--- config.mk ---
export PLATFORM = ihp-sg13g2
export DESIGN_NAME = axi_line_master
export DESIGN_NICKNAME = d
export VERILOG_FILES = /design/src/rtl/axi_line_master.sv
export SDC_FILE = /design/constraint.sdc
export NUM_CORES = 1
export LEC_CHECK = 0
export BUFFER_PORTS_ARGS = -buffer_cell sg13g2_buf_2
export CORE_AREA = 18 18 423 426
export DETAILED_ROUTE_END_ITERATION = 7
export DIE_AREA = 0 0 441 444
export PLACE_DENSITY = 0.61
export SETUP_SLACK_MARGIN = 0.15
export SLEW_MARGIN = 15
export SYNTH_ARGS = -nofsm -noshare
export SYNTH_HDL_FRONTEND = slang
export SYNTH_SLANG_ARGS = --single-unit
export TNS_END_PERCENT = 20
--- constraint.sdc ---
create_clock -name clk -period 1.7 [get_ports clk]
set_input_delay 0.255 -clock clk [delete_from_list [all_inputs] [get_ports clk]]
set_output_delay 0.255 -clock clk [all_outputs]
set_load 0.005 [all_outputs]
--- src/rtl/axi_line_master.sv ---
// AXI4 master turning single-word or cache-line CPU requests into INCR bursts, one transaction at a time.
// Optional AXI_TIMEOUT_EN: per-phase stall counter that aborts a hung transaction with an error.
module axi_line_master #(
    parameter int ADDR_W         = 32,
    parameter int DATA_W         = 32,
    parameter int LINE_BYTES     = 64,
    parameter int TIMEOUT_CYCLES = 1024
) (
    input  logic                      clk,
    input  logic                      rst_n,

    input  logic                      req_valid,
    output logic                      req_ready,
    input  logic                      req_we,
    input  logic                      req_line,
    input  logic [DATA_W/8-1:0]       req_strb,
    input  logic [ADDR_W-1:0]         req_addr,
    input  logic [LINE_BYTES*8-1:0]   req_data,

    output logic                      resp_valid,
    input  logic                      resp_ready,
    output logic [LINE_BYTES*8-1:0]   resp_data,
    output logic                      resp_err,

    output logic                      err_valid,
    input  logic                      err_ready,
    output logic [ADDR_W-1:0]         err_addr,

    output logic                      m_axi_awvalid,
    input  logic                      m_axi_awready,
    output logic [ADDR_W-1:0]         m_axi_awaddr,
    output logic [7:0]                m_axi_awlen,
    output logic [2:0]                m_axi_awsize,
    output logic [1:0]                m_axi_awburst,

    output logic                      m_axi_wvalid,
    input  logic                      m_axi_wready,
    output logic [DATA_W-1:0]         m_axi_wdata,
    output logic [DATA_W/8-1:0]       m_axi_wstrb,
    output logic                      m_axi_wlast,

    input  logic                      m_axi_bvalid,
    output logic                      m_axi_bready,
    input  logic [1:0]                m_axi_bresp,

    output logic                      m_axi_arvalid,
    input  logic                      m_axi_arready,
    output logic [ADDR_W-1:0]         m_axi_araddr,
    output logic [7:0]                m_axi_arlen,
    output logic [2:0]                m_axi_arsize,
    output logic [1:0]                m_axi_arburst,

    input  logic                      m_axi_rvalid,
    output logic                      m_axi_rready,
    input  logic [DATA_W-1:0]         m_axi_rdata,
    input  logic [1:0]                m_axi_rresp,
    input  logic                      m_axi_rlast
);

    localparam int BEATS  = LINE_BYTES * 8 / DATA_W;
    localparam int STRB_W = DATA_W / 8;
    localparam int IDX_W  = (BEATS > 1) ? $clog2(BEATS) : 1;
    localparam logic [2:0]        SIZE      = 3'($clog2(STRB_W));
    localparam logic [7:0]        LINE_LEN  = 8'(BEATS - 1);
    localparam logic [ADDR_W-1:0] LINE_MASK = ADDR_W'(LINE_BYTES - 1);
    localparam logic [ADDR_W-1:0] WORD_MASK = ADDR_W'(STRB_W - 1);

    typedef enum logic [2:0] {
        S_IDLE,
        S_AR,
        S_R,
        S_AW,
        S_W,
        S_B,
        S_RSP
    } state_t;

    state_t                          state_q, state_d;
    logic [ADDR_W-1:0]               addr_q, addr_d;
    logic [7:0]                      len_q, len_d;
    logic [7:0]                      cnt_q, cnt_d;
    logic                            line_q, line_d;
    logic [STRB_W-1:0]               strb_q, strb_d;
    logic [BEATS-1:0][DATA_W-1:0]    buf_q, buf_d;
    logic                            err_q, err_d;
    logic                            err_valid_q, err_valid_d;
    logic [ADDR_W-1:0]               err_addr_q, err_addr_d;
    logic [IDX_W-1:0]                slot;

    assign slot = cnt_q[IDX_W-1:0];

`ifdef AXI_TIMEOUT_EN
    localparam logic [15:0] TO_LAST = 16'(TIMEOUT_CYCLES - 1);
    logic [15:0] to_q, to_d;
    logic        busy, hs;

    assign busy = (state_q != S_IDLE) && (state_q != S_RSP);
    assign hs   = (m_axi_arvalid && m_axi_arready) || (m_axi_rready && m_axi_rvalid)
               || (m_axi_awvalid && m_axi_awready) || (m_axi_wvalid && m_axi_wready)
               || (m_axi_bready && m_axi_bvalid);
`endif

    // Held in reset, IDLE must not advertise readiness.
    assign req_ready = rst_n && (state_q == S_IDLE) && !err_valid_q;

    always_comb begin
        state_d     = state_q;
        addr_d      = addr_q;
        len_d       = len_q;
        cnt_d       = cnt_q;
        line_d      = line_q;
        strb_d      = strb_q;
        buf_d       = buf_q;
        err_d       = err_q;
        err_valid_d = err_valid_q;
        err_addr_d  = err_addr_q;
`ifdef AXI_TIMEOUT_EN
        to_d        = '0;
`endif

        if (err_valid_q && err_ready) begin
            err_valid_d = 1'b0;
        end

        case (state_q)
            S_IDLE: begin
                if (req_valid && req_ready) begin
                    addr_d  = req_line ? (req_addr & ~LINE_MASK) : (req_addr & ~WORD_MASK);
                    len_d   = req_line ? LINE_LEN : 8'd0;
                    line_d  = req_line;
                    strb_d  = req_strb;
                    cnt_d   = 8'd0;
                    err_d   = 1'b0;
                    // Reads start from a zeroed buffer so missing beats read back as zero.
                    buf_d   = req_we ? req_data : '0;
                    state_d = req_we ? S_AW : S_AR;
                end
            end
            S_AR: begin
                if (m_axi_arready) begin
                    state_d = S_R;
                end
            end
            S_R: begin
                if (m_axi_rvalid) begin
                    buf_d[slot] = m_axi_rresp[1] ? '0 : m_axi_rdata;
                    if (m_axi_rresp[1]) begin
                        err_d = 1'b1;
                    end
                    if (cnt_q == len_q) begin
                        state_d = S_RSP;
                    end else begin
                        cnt_d = cnt_q + 8'd1;
                    end
                end
            end
            S_AW: begin
                if (m_axi_awready) begin
                    state_d = S_W;
                end
            end
            S_W: begin
                if (m_axi_wready) begin
                    if (cnt_q == len_q) begin
                        state_d = S_B;
                    end else begin
                        cnt_d = cnt_q + 8'd1;
                    end
                end
            end
            S_B: begin
                if (m_axi_bvalid) begin
                    err_d   = err_q | m_axi_bresp[1];
                    state_d = S_RSP;
                end
            end
            S_RSP: begin
                if (resp_ready) begin
                    state_d = S_IDLE;
                    err_d   = 1'b0;
                    if (err_q) begin
                        err_valid_d = 1'b1;
                        err_addr_d  = addr_q;
                    end
                end
            end
            default: state_d = S_IDLE;
        endcase

`ifdef AXI_TIMEOUT_EN
        // Abort drops every valid/ready at once; the interconnect is expected to be faulty here.
        if (busy) begin
            if (hs) begin
                to_d = '0;
            end else if (to_q == TO_LAST) begin
                state_d = S_RSP;
                err_d   = 1'b1;
            end else begin
                to_d = to_q + 16'd1;
            end
        end
`endif
    end

    always_ff @(posedge clk) begin
        if (!rst_n) begin
            state_q     <= S_IDLE;
            addr_q      <= '0;
            len_q       <= '0;
            cnt_q       <= '0;
            line_q      <= 1'b0;
            strb_q      <= '0;
            buf_q       <= '0;
            err_q       <= 1'b0;
            err_valid_q <= 1'b0;
            err_addr_q  <= '0;
`ifdef AXI_TIMEOUT_EN
            to_q        <= '0;
`endif
        end else begin
            state_q     <= state_d;
            addr_q      <= addr_d;
            len_q       <= len_d;
            cnt_q       <= cnt_d;
            line_q      <= line_d;
            strb_q      <= strb_d;
            buf_q       <= buf_d;
            err_q       <= err_d;
            err_valid_q <= err_valid_d;
            err_addr_q  <= err_addr_d;
`ifdef AXI_TIMEOUT_EN
            to_q        <= to_d;
`endif
        end
    end

    assign resp_valid    = (state_q == S_RSP);
    assign resp_data     = buf_q;
    assign resp_err      = err_q;
    assign err_valid     = err_valid_q;
    assign err_addr      = err_addr_q;

    assign m_axi_arvalid = (state_q == S_AR);
    assign m_axi_araddr  = addr_q;
    assign m_axi_arlen   = len_q;
    assign m_axi_arsize  = SIZE;
    assign m_axi_arburst = 2'b01;
    assign m_axi_rready  = (state_q == S_R);

    assign m_axi_awvalid = (state_q == S_AW);
    assign m_axi_awaddr  = addr_q;
    assign m_axi_awlen   = len_q;
    assign m_axi_awsize  = SIZE;
    assign m_axi_awburst = 2'b01;

    assign m_axi_wvalid  = (state_q == S_W);
    assign m_axi_wdata   = buf_q[slot];
    assign m_axi_wstrb   = line_q ? {STRB_W{1'b1}} : strb_q;
    assign m_axi_wlast   = (state_q == S_W) && (cnt_q == len_q);
    assign m_axi_bready  = (state_q == S_B);

    // Beat count, not rlast, ends a read; only the error bit of each response matters.
    logic unused_bits;
`ifdef AXI_TIMEOUT_EN
    assign unused_bits = ^{m_axi_rresp[0], m_axi_bresp[0], m_axi_rlast};
`else
    assign unused_bits = ^{m_axi_rresp[0], m_axi_bresp[0], m_axi_rlast, 32'(TIMEOUT_CYCLES)};
`endif

endmodule

# [Yosys cells after proc, flatten, opt, wreduce, memory -nomap -nowiden]
# Cells that the tools add are included.
[classes] eq_ne=17 addsub=1 n_bitwise=1 muxes=39 magnitude_cmp=2 n_reduce_logical=17
[ops] operator="512-bit 2-to-1 mux" n=3
[ops] operator="512-bit case mux with 2 select lines" n=1
[ops] operator="512-bit bitwise mux" n=1
[ops] operator="32-bit binary-select mux with 4-bit select" n=1
[ops] operator="32-bit demux with 4-bit select" n=1
[ops] operator="32-bit 2-to-1 mux" n=3
[ops] operator="8-bit 2-to-1 mux" n=4
[ops] operator="3-bit 2-to-1 mux" n=9
[ops] operator="8-bit case mux with 3 select lines" n=1
[ops] operator="3-bit case mux with 7 select lines" n=1
[ops] operator="2-bit by 1-bit != test with 1-bit output, second input constant" n=8
[ops] operator="3-bit equality test, second input constant" n=3
[ops] operator="1-bit 2-to-1 mux" n=9
[ops] operator="9-bit AND reduction" n=1
[ops] operator="8-bit by 1-bit adder with 8-bit output, second input constant" n=1
[ops] operator="8-bit equality test" n=1
[ops] operator="4-bit 2-to-1 mux" n=2
[ops] operator="3-bit by 2-bit equality test with 1-bit output, second input constant" n=2
[ops] operator="1-bit logical AND" n=6
[ops] operator="6-bit 2-to-1 mux" n=1
[ops] operator="3-bit AND reduction" n=2
[ops] operator="6-bit AND reduction" n=1
[ops] operator="4-bit by 5-bit less-than comparator with 1-bit output, second input constant" n=1
[ops] operator="4-bit by 1-bit >= comparator with 1-bit output, second input constant" n=1
[ops] operator="12 further kinds" n=13
[totals] in_bits=597 out_inout_bits=680 ff_bits=602 wordCells=102

# [Logic depth before layout (Yosys ltp)]
# Gate-level depths: netlist of the first run.
[logic_depth] ltp_word=7 depth_mapped=12 depth_no_buf=6

# [Worst setup path after synthesis of the first run]
# No wires, ideal clock.
[synth_timing] kind="register to output" startpoint="register cnt_q[0]" endpoint="output m_axi_wdata[0]" path_slack_ns=0.280 arrival_ns=1.165 path_stages_with_launch=6 required_ns=1.445 path_cell_list="dfrbpq_1 buf_4 buf_8 buf_1 mux4_1 mux4_1"
[synth_between] elab_chain_len=2
[synth_rtl] item="start: declaration" line_no="81" rtl="logic [7:0] cnt_q, cnt_d;"
[synth_rtl] item="start signal: assignment" line_no="224" rtl="cnt_q <= cnt_d;"
[synth_rtl] item="32-bit binary-select mux with 4-bit select" line_no="257" rtl="assign m_axi_wdata = buf_q[slot];"
[synth_rtl] item="32-bit 2-to-1 mux (not written as such)" line_no="257"
[synth_rtl] item="end: declaration" line_no="38" rtl="output logic [DATA_W-1:0] m_axi_wdata,"
# No other way between the ends. The select of a mux whose other input is x is not followed.

# [Worst setup path in the final report of the first run]
[layout_timing] startpoint="register cnt_q[0]" endpoint="output m_axi_wdata[2]"
# Same word-level chain as after synthesis.

==> metrics.txt, run 1 <==
status complete, but fails checks; failing checks fanout limit, setup timing; Final Hold Viols 0; Initial Utilization between 30 and 40%; cell count after synthesis 3,214; Hold WC Path Type input pin to register; Netlist cell types 36; worst vdd ir about 0.014 V; pin count of the biggest net entering global routing 17; sw power 12.2 mW; number of I/O port buffers roughly 1.2k; clock buffer depth 3; vias post-DR around 36k; Tightest Pin Transition between 0.3 and 0.4 ns; synth top area cells dfrbpq_1 (45%), a221oi_1 (12%), mux4_1 (9.5%), nor3_2 (6.2%), nor2_1 (6.1%); Yosys top cell by area dfrbpq_1; fmax 556 MHz; logic gate share of total power around 24%; Critical Path Start Type register; CTS tree done; clock share of power a little over a quarter; Global Route Usage Sum roughly 16%; Hold-fix buffers, CTS 0; Metal4 wire length about 19,000 um; clk root buf buf_16; # diodes 0; max-fanout violation count 1; WL/cell 47.9 um; fin crit share 106%; ratio of cells with drive above 1 in the final layout about two fifths; unrepaired setup endpoints after global routing yes; die span in y about 440 um; top-area cell type share of the netlist area between 40 and 50%; clk slew on worst S/H paths approximately 0.03 ns; vias per cell around 6.7; Seq pwr share between 40% and 50%; post-DP HPWL roughly 220,000 um; cell row count ~110; Seq cells post-synth 590; Rel. slew slack between 80% and 90%; Boundary Pins about 1.3k; DIE AREA just under 0.2 sq mm; WL final around 260,000 um; Tmin final between 1.5 and 2 ns; first-pass GRT wire length about 340,000 um; max_cap viols 0; total grt overflow 0; Chip Width between 400 and 500 um; final worst slack -0.0977 ns; top sig layer Metal5; dominant synthesized flop cell dfrbpq_1; Net Sw Frac roughly 26%; vias in the first global route 35.5k; antenna violations before repair 2; internal power around 35 mW; Cell Pwr Density roughly 540 mW/mm^2; final setup fails 34; layout net count about 6.0k; Setup crit end kind output pin; CP arrival around 1.5 ns; CTS Sinks between 500 and 600; 1st-iter DRT viols about 3.6k; critical path required time about 1.4 ns; placer congestion estimate about 0.64; Seq/Total Area, Yosys 44.9%; CTS buffer count between 90 and 100; Core ar. roughly 0.16 sq mm; leak pwr approximately 5400 nW; WL Metal3 between 100,000 and 150,000 um; Post-Syn Area approximately 0.064 sq mm; # DRC 0; syn avg cell area 20.0 sq um; DRT antenna net count 0; CP Class register to output pin; Pre-antenna DRT Iters 6; final slew viol count 0; WL Metal2 126,000 um; Core Util, Final 54.0%; Area growth, synth to finish 37.3%; clock skew 0.00900 ns; Max H-tree Level 4; minimum hold slack about 0.14 ns; Critical Path Fanout Max 8; tap cells 0; cell count after placement ~5.3k; fin cells 5,436; Ys Warns 1; worst-skew pair later-pin latency approximately 0.34 ns
==> final timing paths <==
check | start | end | slack, ns | cells past startpoint
worst max-delay path | cnt_q[0]$_SDFFE_PN0P_ | m_axi_wdata[2] | -0.1 | 6
worst min-delay path | err_ready | err_valid$_SDFF_PN0_ | 0.14 | 4
worst max register to register | cnt_q[0]$_SDFFE_PN0P_ | state_q[0]$_SDFFE_PN0P_ | -0.09 | 16
worst min register to register | err_addr[6]$_SDFFE_PN0P_ | err_addr[6]$_SDFFE_PN0P_ | 0.30 | 2
==> repair_timing <==
action	CTS	global route
setup buffers	9	48
gates resized for setup	142	277
pin swaps	7	108
endpoints found under the setup margin	371	502
==> metrics by stage <==
stage	total power, mW	setup WS [ns]	cell area [sq um]	TNS, ns
finish	47.6	-0.0977	88400	-1.83
global placement	33.5	0.0769	80300	0
global route	49.0	-0.259	88400	-7.66
floorplan	28.9	0.280	68800	0
detailed placement	33.6	0.0442	80300	0
CTS	46.4	-0.216	85600	-6.18
==> critical path: stages (launching register included) <==
cell      delay [ns]
dfrbpq_2        0.23
buf_8           0.14
buf_8           0.11
buf_4           0.13
mux4_1          0.26
mux4_1          0.22
buf_2           0.11
==> synthesized netlist by cell type (all sizes together) (2+ instances only) <==
library cell,count
nor3,520
nand3,5
mux2,35
and2,75
a21o,21
mux4,160
nand4,2
o21ai,40
a21oi,64
dfrbpq,590
a221oi,516
nand2b,12
nor2,541
or2,7
inv,15
buf,532
nor4,4
nand2,60
nor2b,8
==> power by group through the flow <==
stage | logic [mW] | registers (mW) | clock network [mW]
finish | 11.6 | 23.1 | 12.9
global route | 12.4 | 23.3 | 13.4
CTS | 10.5 | 23.1 | 12.9
detailed placement | 10.4 | 23.2 | 0
global placement | 10.3 | 23.2 | 0
floorplan | 6.22 | 22.7 | 0
==> registers in the layout, indices dropped and copies added, names as in the netlist <==
register / count
resp_err: 1
cnt_q: 8
m_axi_araddr: 30
resp_data: 512
m_axi_arlen: 1
err_addr: 30
strb_q: 4
err_valid: 1
state_q: 3
==> logic make-up (layout without fill, tap and decap cells) <==
logic type	count (synthesis)	count (layout)	synth area share, %
muxes	195	195	10.5
other	2	614	0.0226
xor gates and xnor gates	1	1	0.0226
buffers and inverters	547	2157	12.3
DFF	590	590	44.9
and+or+nand+nor	1237	1237	18.6
AOI/OAI and AO/OA	642	642	13.7
==> layout by cell type, fill, tap and decap left out, types with 2 or more instances in the layout <==
| master | Yosys | layout |
|---|---|---|
| nor4_1 | 4 | 3 |
| tiehi | 1 | 594 |
| mux2_1 | 35 | 35 |
| dfrbpq_1 | 590 | 587 |
| nand4_1 | 2 | 2 |
| o21ai_1 | 40 | 40 |
| and2_2 | 0 | 23 |
| buf_16 | 39 | 153 |
| tielo | 1 | 20 |
| nand2b_2 | 2 | 4 |
| buf_4 | 59 | 63 |
| mux4_1 | 160 | 160 |
| a21o_1 | 21 | 14 |
| a21oi_2 | 16 | 16 |
| nor3_2 | 244 | 250 |
| nand2_2 | 2 | 9 |
| a21o_2 | 0 | 7 |
| or2_1 | 7 | 7 |
| nand2b_1 | 10 | 8 |
| dfrbpq_2 | 0 | 3 |
| buf_8 | 117 | 176 |
| nor2_1 | 537 | 530 |
| nand2_1 | 58 | 51 |
| nand3_1 | 5 | 5 |
| nor2b_2 | 0 | 3 |
| nor2_2 | 4 | 11 |
| buf_2 | 85 | 1378 |
| a21oi_1 | 48 | 48 |
| inv_4 | 3 | 2 |
| buf_1 | 232 | 371 |
| a221oi_1 | 516 | 516 |
| inv_1 | 12 | 12 |
| and2_1 | 75 | 52 |
| nor3_1 | 276 | 270 |
| nor2b_1 | 8 | 5 |
==> layer usage <==
layer   vias to the layer above  global-route usage, %
Metal5                        -                  0.177
Metal2                    17800                   39.1
Metal1                    16600                      -
Metal3                     1903                   26.0
Metal4                       70                   1.72
==> layout make-up <==
| class | count | area [sq um] |
|---|---|---|
| timing repair buffer | 2044 | 22800 |
| tie | 614 | 4460 |
| multi-input combinational | 2075 | 27700 |
| clock buffer | 97 | 4400 |
| inverter | 15 | 105 |
| sequential | 590 | 28900 |
| fill | 9002 | 75300 |
| clock inverter | 1 | 7.26 |
Power figures use the tool's default switching activity.
==> run 2, diff against run 1 <==
--- a/config.mk
+++ b/config.mk
@@ -5,12 +5,13 @@
 export SDC_FILE = /design/constraint.sdc
 export NUM_CORES = 1
 export LEC_CHECK = 0
+export ABC_AREA = 1
 export BUFFER_PORTS_ARGS = -buffer_cell sg13g2_buf_2
-export CORE_AREA = 18 18 423 426
+export CORE_ASPECT_RATIO = 2
+export CORE_UTILIZATION = 50
 export DETAILED_ROUTE_END_ITERATION = 7
-export DIE_AREA = 0 0 441 444
-export PLACE_DENSITY = 0.61
-export SETUP_SLACK_MARGIN = 0.15
+export PLACE_DENSITY = 0.75
+export SETUP_SLACK_MARGIN = 0.02
 export SLEW_MARGIN = 15
 export SYNTH_ARGS = -nofsm -noshare
 export SYNTH_HDL_FRONTEND = slang
==> metrics.txt, run 2 <==
Max H-tree Level 4 (unchanged); fin cells 7,003 (+29%); DIE AREA 0.168 sq mm (-14%); ratio of cells with drive above 1 in the final layout 33.6% (-5.1 points); pin count of the biggest net entering global routing 17 (unchanged); Final Hold Viols 0 (unchanged); max_cap viols 0 (unchanged); CP Class register to output pin; logic gate share of total power 45.2% (+21 points); placer congestion estimate 0.675 (+5.4%); Pre-antenna DRT Iters 5 (-1); 1st-iter DRT viols 3,877 (+8.0%); WL final 267,000 um (+2.5%); CTS buffer count 91 (unchanged); status complete, but fails checks; vias per cell 6.25 (-6.5%); top-area cell type share of the netlist area 41.7% (-3.2 points); cell count after synthesis 4,641 (+44%); Rel. slew slack 87.8% (+1.4 points); vias post-DR 43.7k (+20%); worst-skew pair later-pin latency 0.35 ns (about the same); synth top area cells dfrbpq_1 (42%), nor2_1 (10%), nor3_2 (9.8%), o21ai_1 (7.6%), nand3_1 (6.5%); CP delay by family, top buffers and inverters; post-synthesis compound-gate area fraction 15.0% (+1.4 points); Critical Path Fanout Max 8 (unchanged); xor/xnor share of the synthesized area 0.0419% (+0.019 points); CP arrival 1.61 ns (+0.07 ns); vias in the first global route 41.0k (+16%); die span in y 562 um (+26%); Buf+Inv Stages, Crit Path 6 (+2); first-pass GRT wire length 363,000 um (+5.8%); DRT antenna net count 0 (unchanged); minimum hold slack 0.108 ns (-0.0359 ns); max reg flops 512 (unchanged); sw power 26.6 mW (+120%); Tmin final 1.87 ns (+0.0698 ns); syn avg cell area 14.9 sq um (-25%); dominant synthesized flop cell dfrbpq_1; max-fanout violation count 1 (unchanged); CTS Sinks 590 (unchanged); most common cell in the synthesized netlist nor2_1; Boundary Pins 1,277 (unchanged); Simple-Gate Fraction of Synth Area 30.8% (+12 points); Initial Utilization 50.6% (+11 points); layout net count 7,594 (+26%); tap cells 0 (unchanged); worst path cell trace inv_2 > nor2_2 > buf_8 > buf_16 > buf_8 > buf_2 > a22oi_1 > a21oi_2 > or4_1 > buf_2; fmax 535 MHz (-3.7%); total grt overflow 0 (unchanged); Net Sw Frac 36.1% (+11 points); unrepaired setup endpoints after global routing yes; multiplexer share of the synthesized area 0% (-10 points); Ys Warns 1 (unchanged); Core ar. 0.137 sq mm (-16%); failing checks fanout limit, setup timing; Chip Width 298 um (-32%); CTS tree done; cell count after placement 6,818 (+29%); Post-Syn Area 0.0693 sq mm (+7.7%); most frequent cells in the layout buf_2 (1,403), nor2_1 (980), tiehi (594); Area growth, synth to finish 35.2%; Worst path max stage delay 0.22 ns (-0.04 ns); Seq pwr share 37.4% (-11 points); Global Route Usage Sum 19.9% (+3.6 points); Hold WC Path Type input pin to register; # DRC 0 (unchanged); antenna violations before repair 5 (+3); fillers 6,800 (-24%); number of I/O port buffers 1,247 (unchanged); Critical Path Start Type register; Place WS -0.0371 ns (-0.0814 ns); internal power 47.1 mW (+33%); final worst slack -0.168 ns (-0.0698 ns); Seq cells post-synth 590 (unchanged); Crit-path slowest cell or4_1; Seq/Total Area, Yosys 41.7% (-3.2 points); post-DP HPWL 224,000 um (+2.4%); clk root buf buf_16; worst vdd ir 0.0205 V (+42%); largest family of logic cells by synthesized area simple AND/OR/NAND/NOR gates; critical path required time 1.44 ns (about the same); Tot Pwr 73.6 mW (+55%); most common cell after layout, fill and taps aside buf_2; Tightest Pin Transition 0.306 ns (-0.0349 ns); Netlist cell types 33 (-8.3%); Setup crit end kind output pin; Yosys top cell by area dfrbpq_1; Cell Pwr Density 786 mW/mm^2 (+46%); Core Util, Final 68.4% (+14 points); fin crit share 110% (+4.1 points); final setup fails 33 (-2.9%); clock share of power 17.4% (-9.7 points); synth cell count leaders nor2_1 (986), dfrbpq_1 (590), o21ai_1 (577); WL/cell 38.1 um (-20%); leak pwr 3380 nW (-37%); clock skew 0.0117 ns (+0.00270 ns); clk slew on worst S/H paths 0.02 ns (about the same); clock buffer depth 3 (unchanged); final slew viol count 0 (unchanged); cell row count 138 (+29%)
-- run 2: cell count changes in the layout (fill, tap and decap cells not counted), moves of 169 or more --
cell and change:
nor2_1 +450, nor3_2 +169, nand3_1 +491, a221oi_1 -516, o21ai_1 +537, nor3_1 -200
a22oi_1 +290, buf_1 +210
-- run 2: path summary, 6_finish.rpt --
check | start | end | slack (ns) | depth (start not counted)
worst max register to register | cnt_q[1]$_SDFFE_PN0P_ | cnt_q[1]$_SDFFE_PN0P_ | -0.14 | 22
worst min-delay path | req_addr[3] | m_axi_araddr[3]$_SDFFE_PN0P_ | 0.11 | 3
worst min register to register | err_addr[2]$_SDFFE_PN0P_ | err_addr[2]$_SDFFE_PN0P_ | 0.29 | 2
worst max-delay path | cnt_q[0]$_SDFFE_PN0P_ | m_axi_wdata[3] | -0.17 | 10
-- run 2: worst min-delay path, stage by stage --
cell	delay (ns)
buf_2	0.06
nand2_1	0.05
a21oi_1	0.06
-- run 2: cell families (layout without fill, tap and decap cells) --
| logic type | Yosys count | after routing |
|---|---|---|
| other | 2 | 615 |
| AOI/OAI and AO/OA | 1083 | 1083 |
| and+or+nand+nor | 2209 | 2209 |
| buffers and inverters | 755 | 2504 |
| xor gates and xnor gates | 2 | 2 |
| DFF | 590 | 590 |
-- run 2: metrics by stage --
step	instance area [sq um]	TNS [ns]
final	93700	-3.84
after global routing	93700	-9.32
after CTS	92600	-6.46
after detailed placement	87000	-0.196
after global placement	87000	-0.0265
after floorplan	73800	0
-- run 2: metal layers --
metal	track usage [%]	vias up	wire [um]
Metal3	34.2	2801	129000
Metal4	1.63	95	23200
Metal1	-	20500	-
Metal5	0.0923	-	1000
Metal2	44.8	20400	113000
-- run 2: area by class of cell --
cell class | instances | area [sq um] | area share, %
timing repair buffer | 2225 | 22500 | 24.0
tie | 614 | 4460 | 4.76
antenna | 1 | 5.44 | 0.00581
sequential | 590 | 28900 | 30.9
clock inverter | 1 | 7.26 | 0.00775
clock buffer | 97 | 4400 | 4.70
multi-input combinational | 3294 | 32300 | 34.4
inverter | 181 | 1140 | 1.22
-- run 2: timing repair --
action / 4_1_cts / 5_1_grt
endpoints found under the setup margin: 94 / 510
hold buffers: 0 / 0
pin swaps: 68 / 93
setup buffers: 36 / 57
gates resized for setup: 138 / 109
-- run 2: power by group through the flow --
stage                     clock (mW)  combinational, mW  sequential [mW]
after global routing            13.2               35.5             27.8
final                           12.8               33.2             27.6
after global placement             0               30.4             27.4
after floorplan                    0               18.2             26.5
after detailed placement           0               31.0             27.5
after CTS                       12.7               31.8             27.4
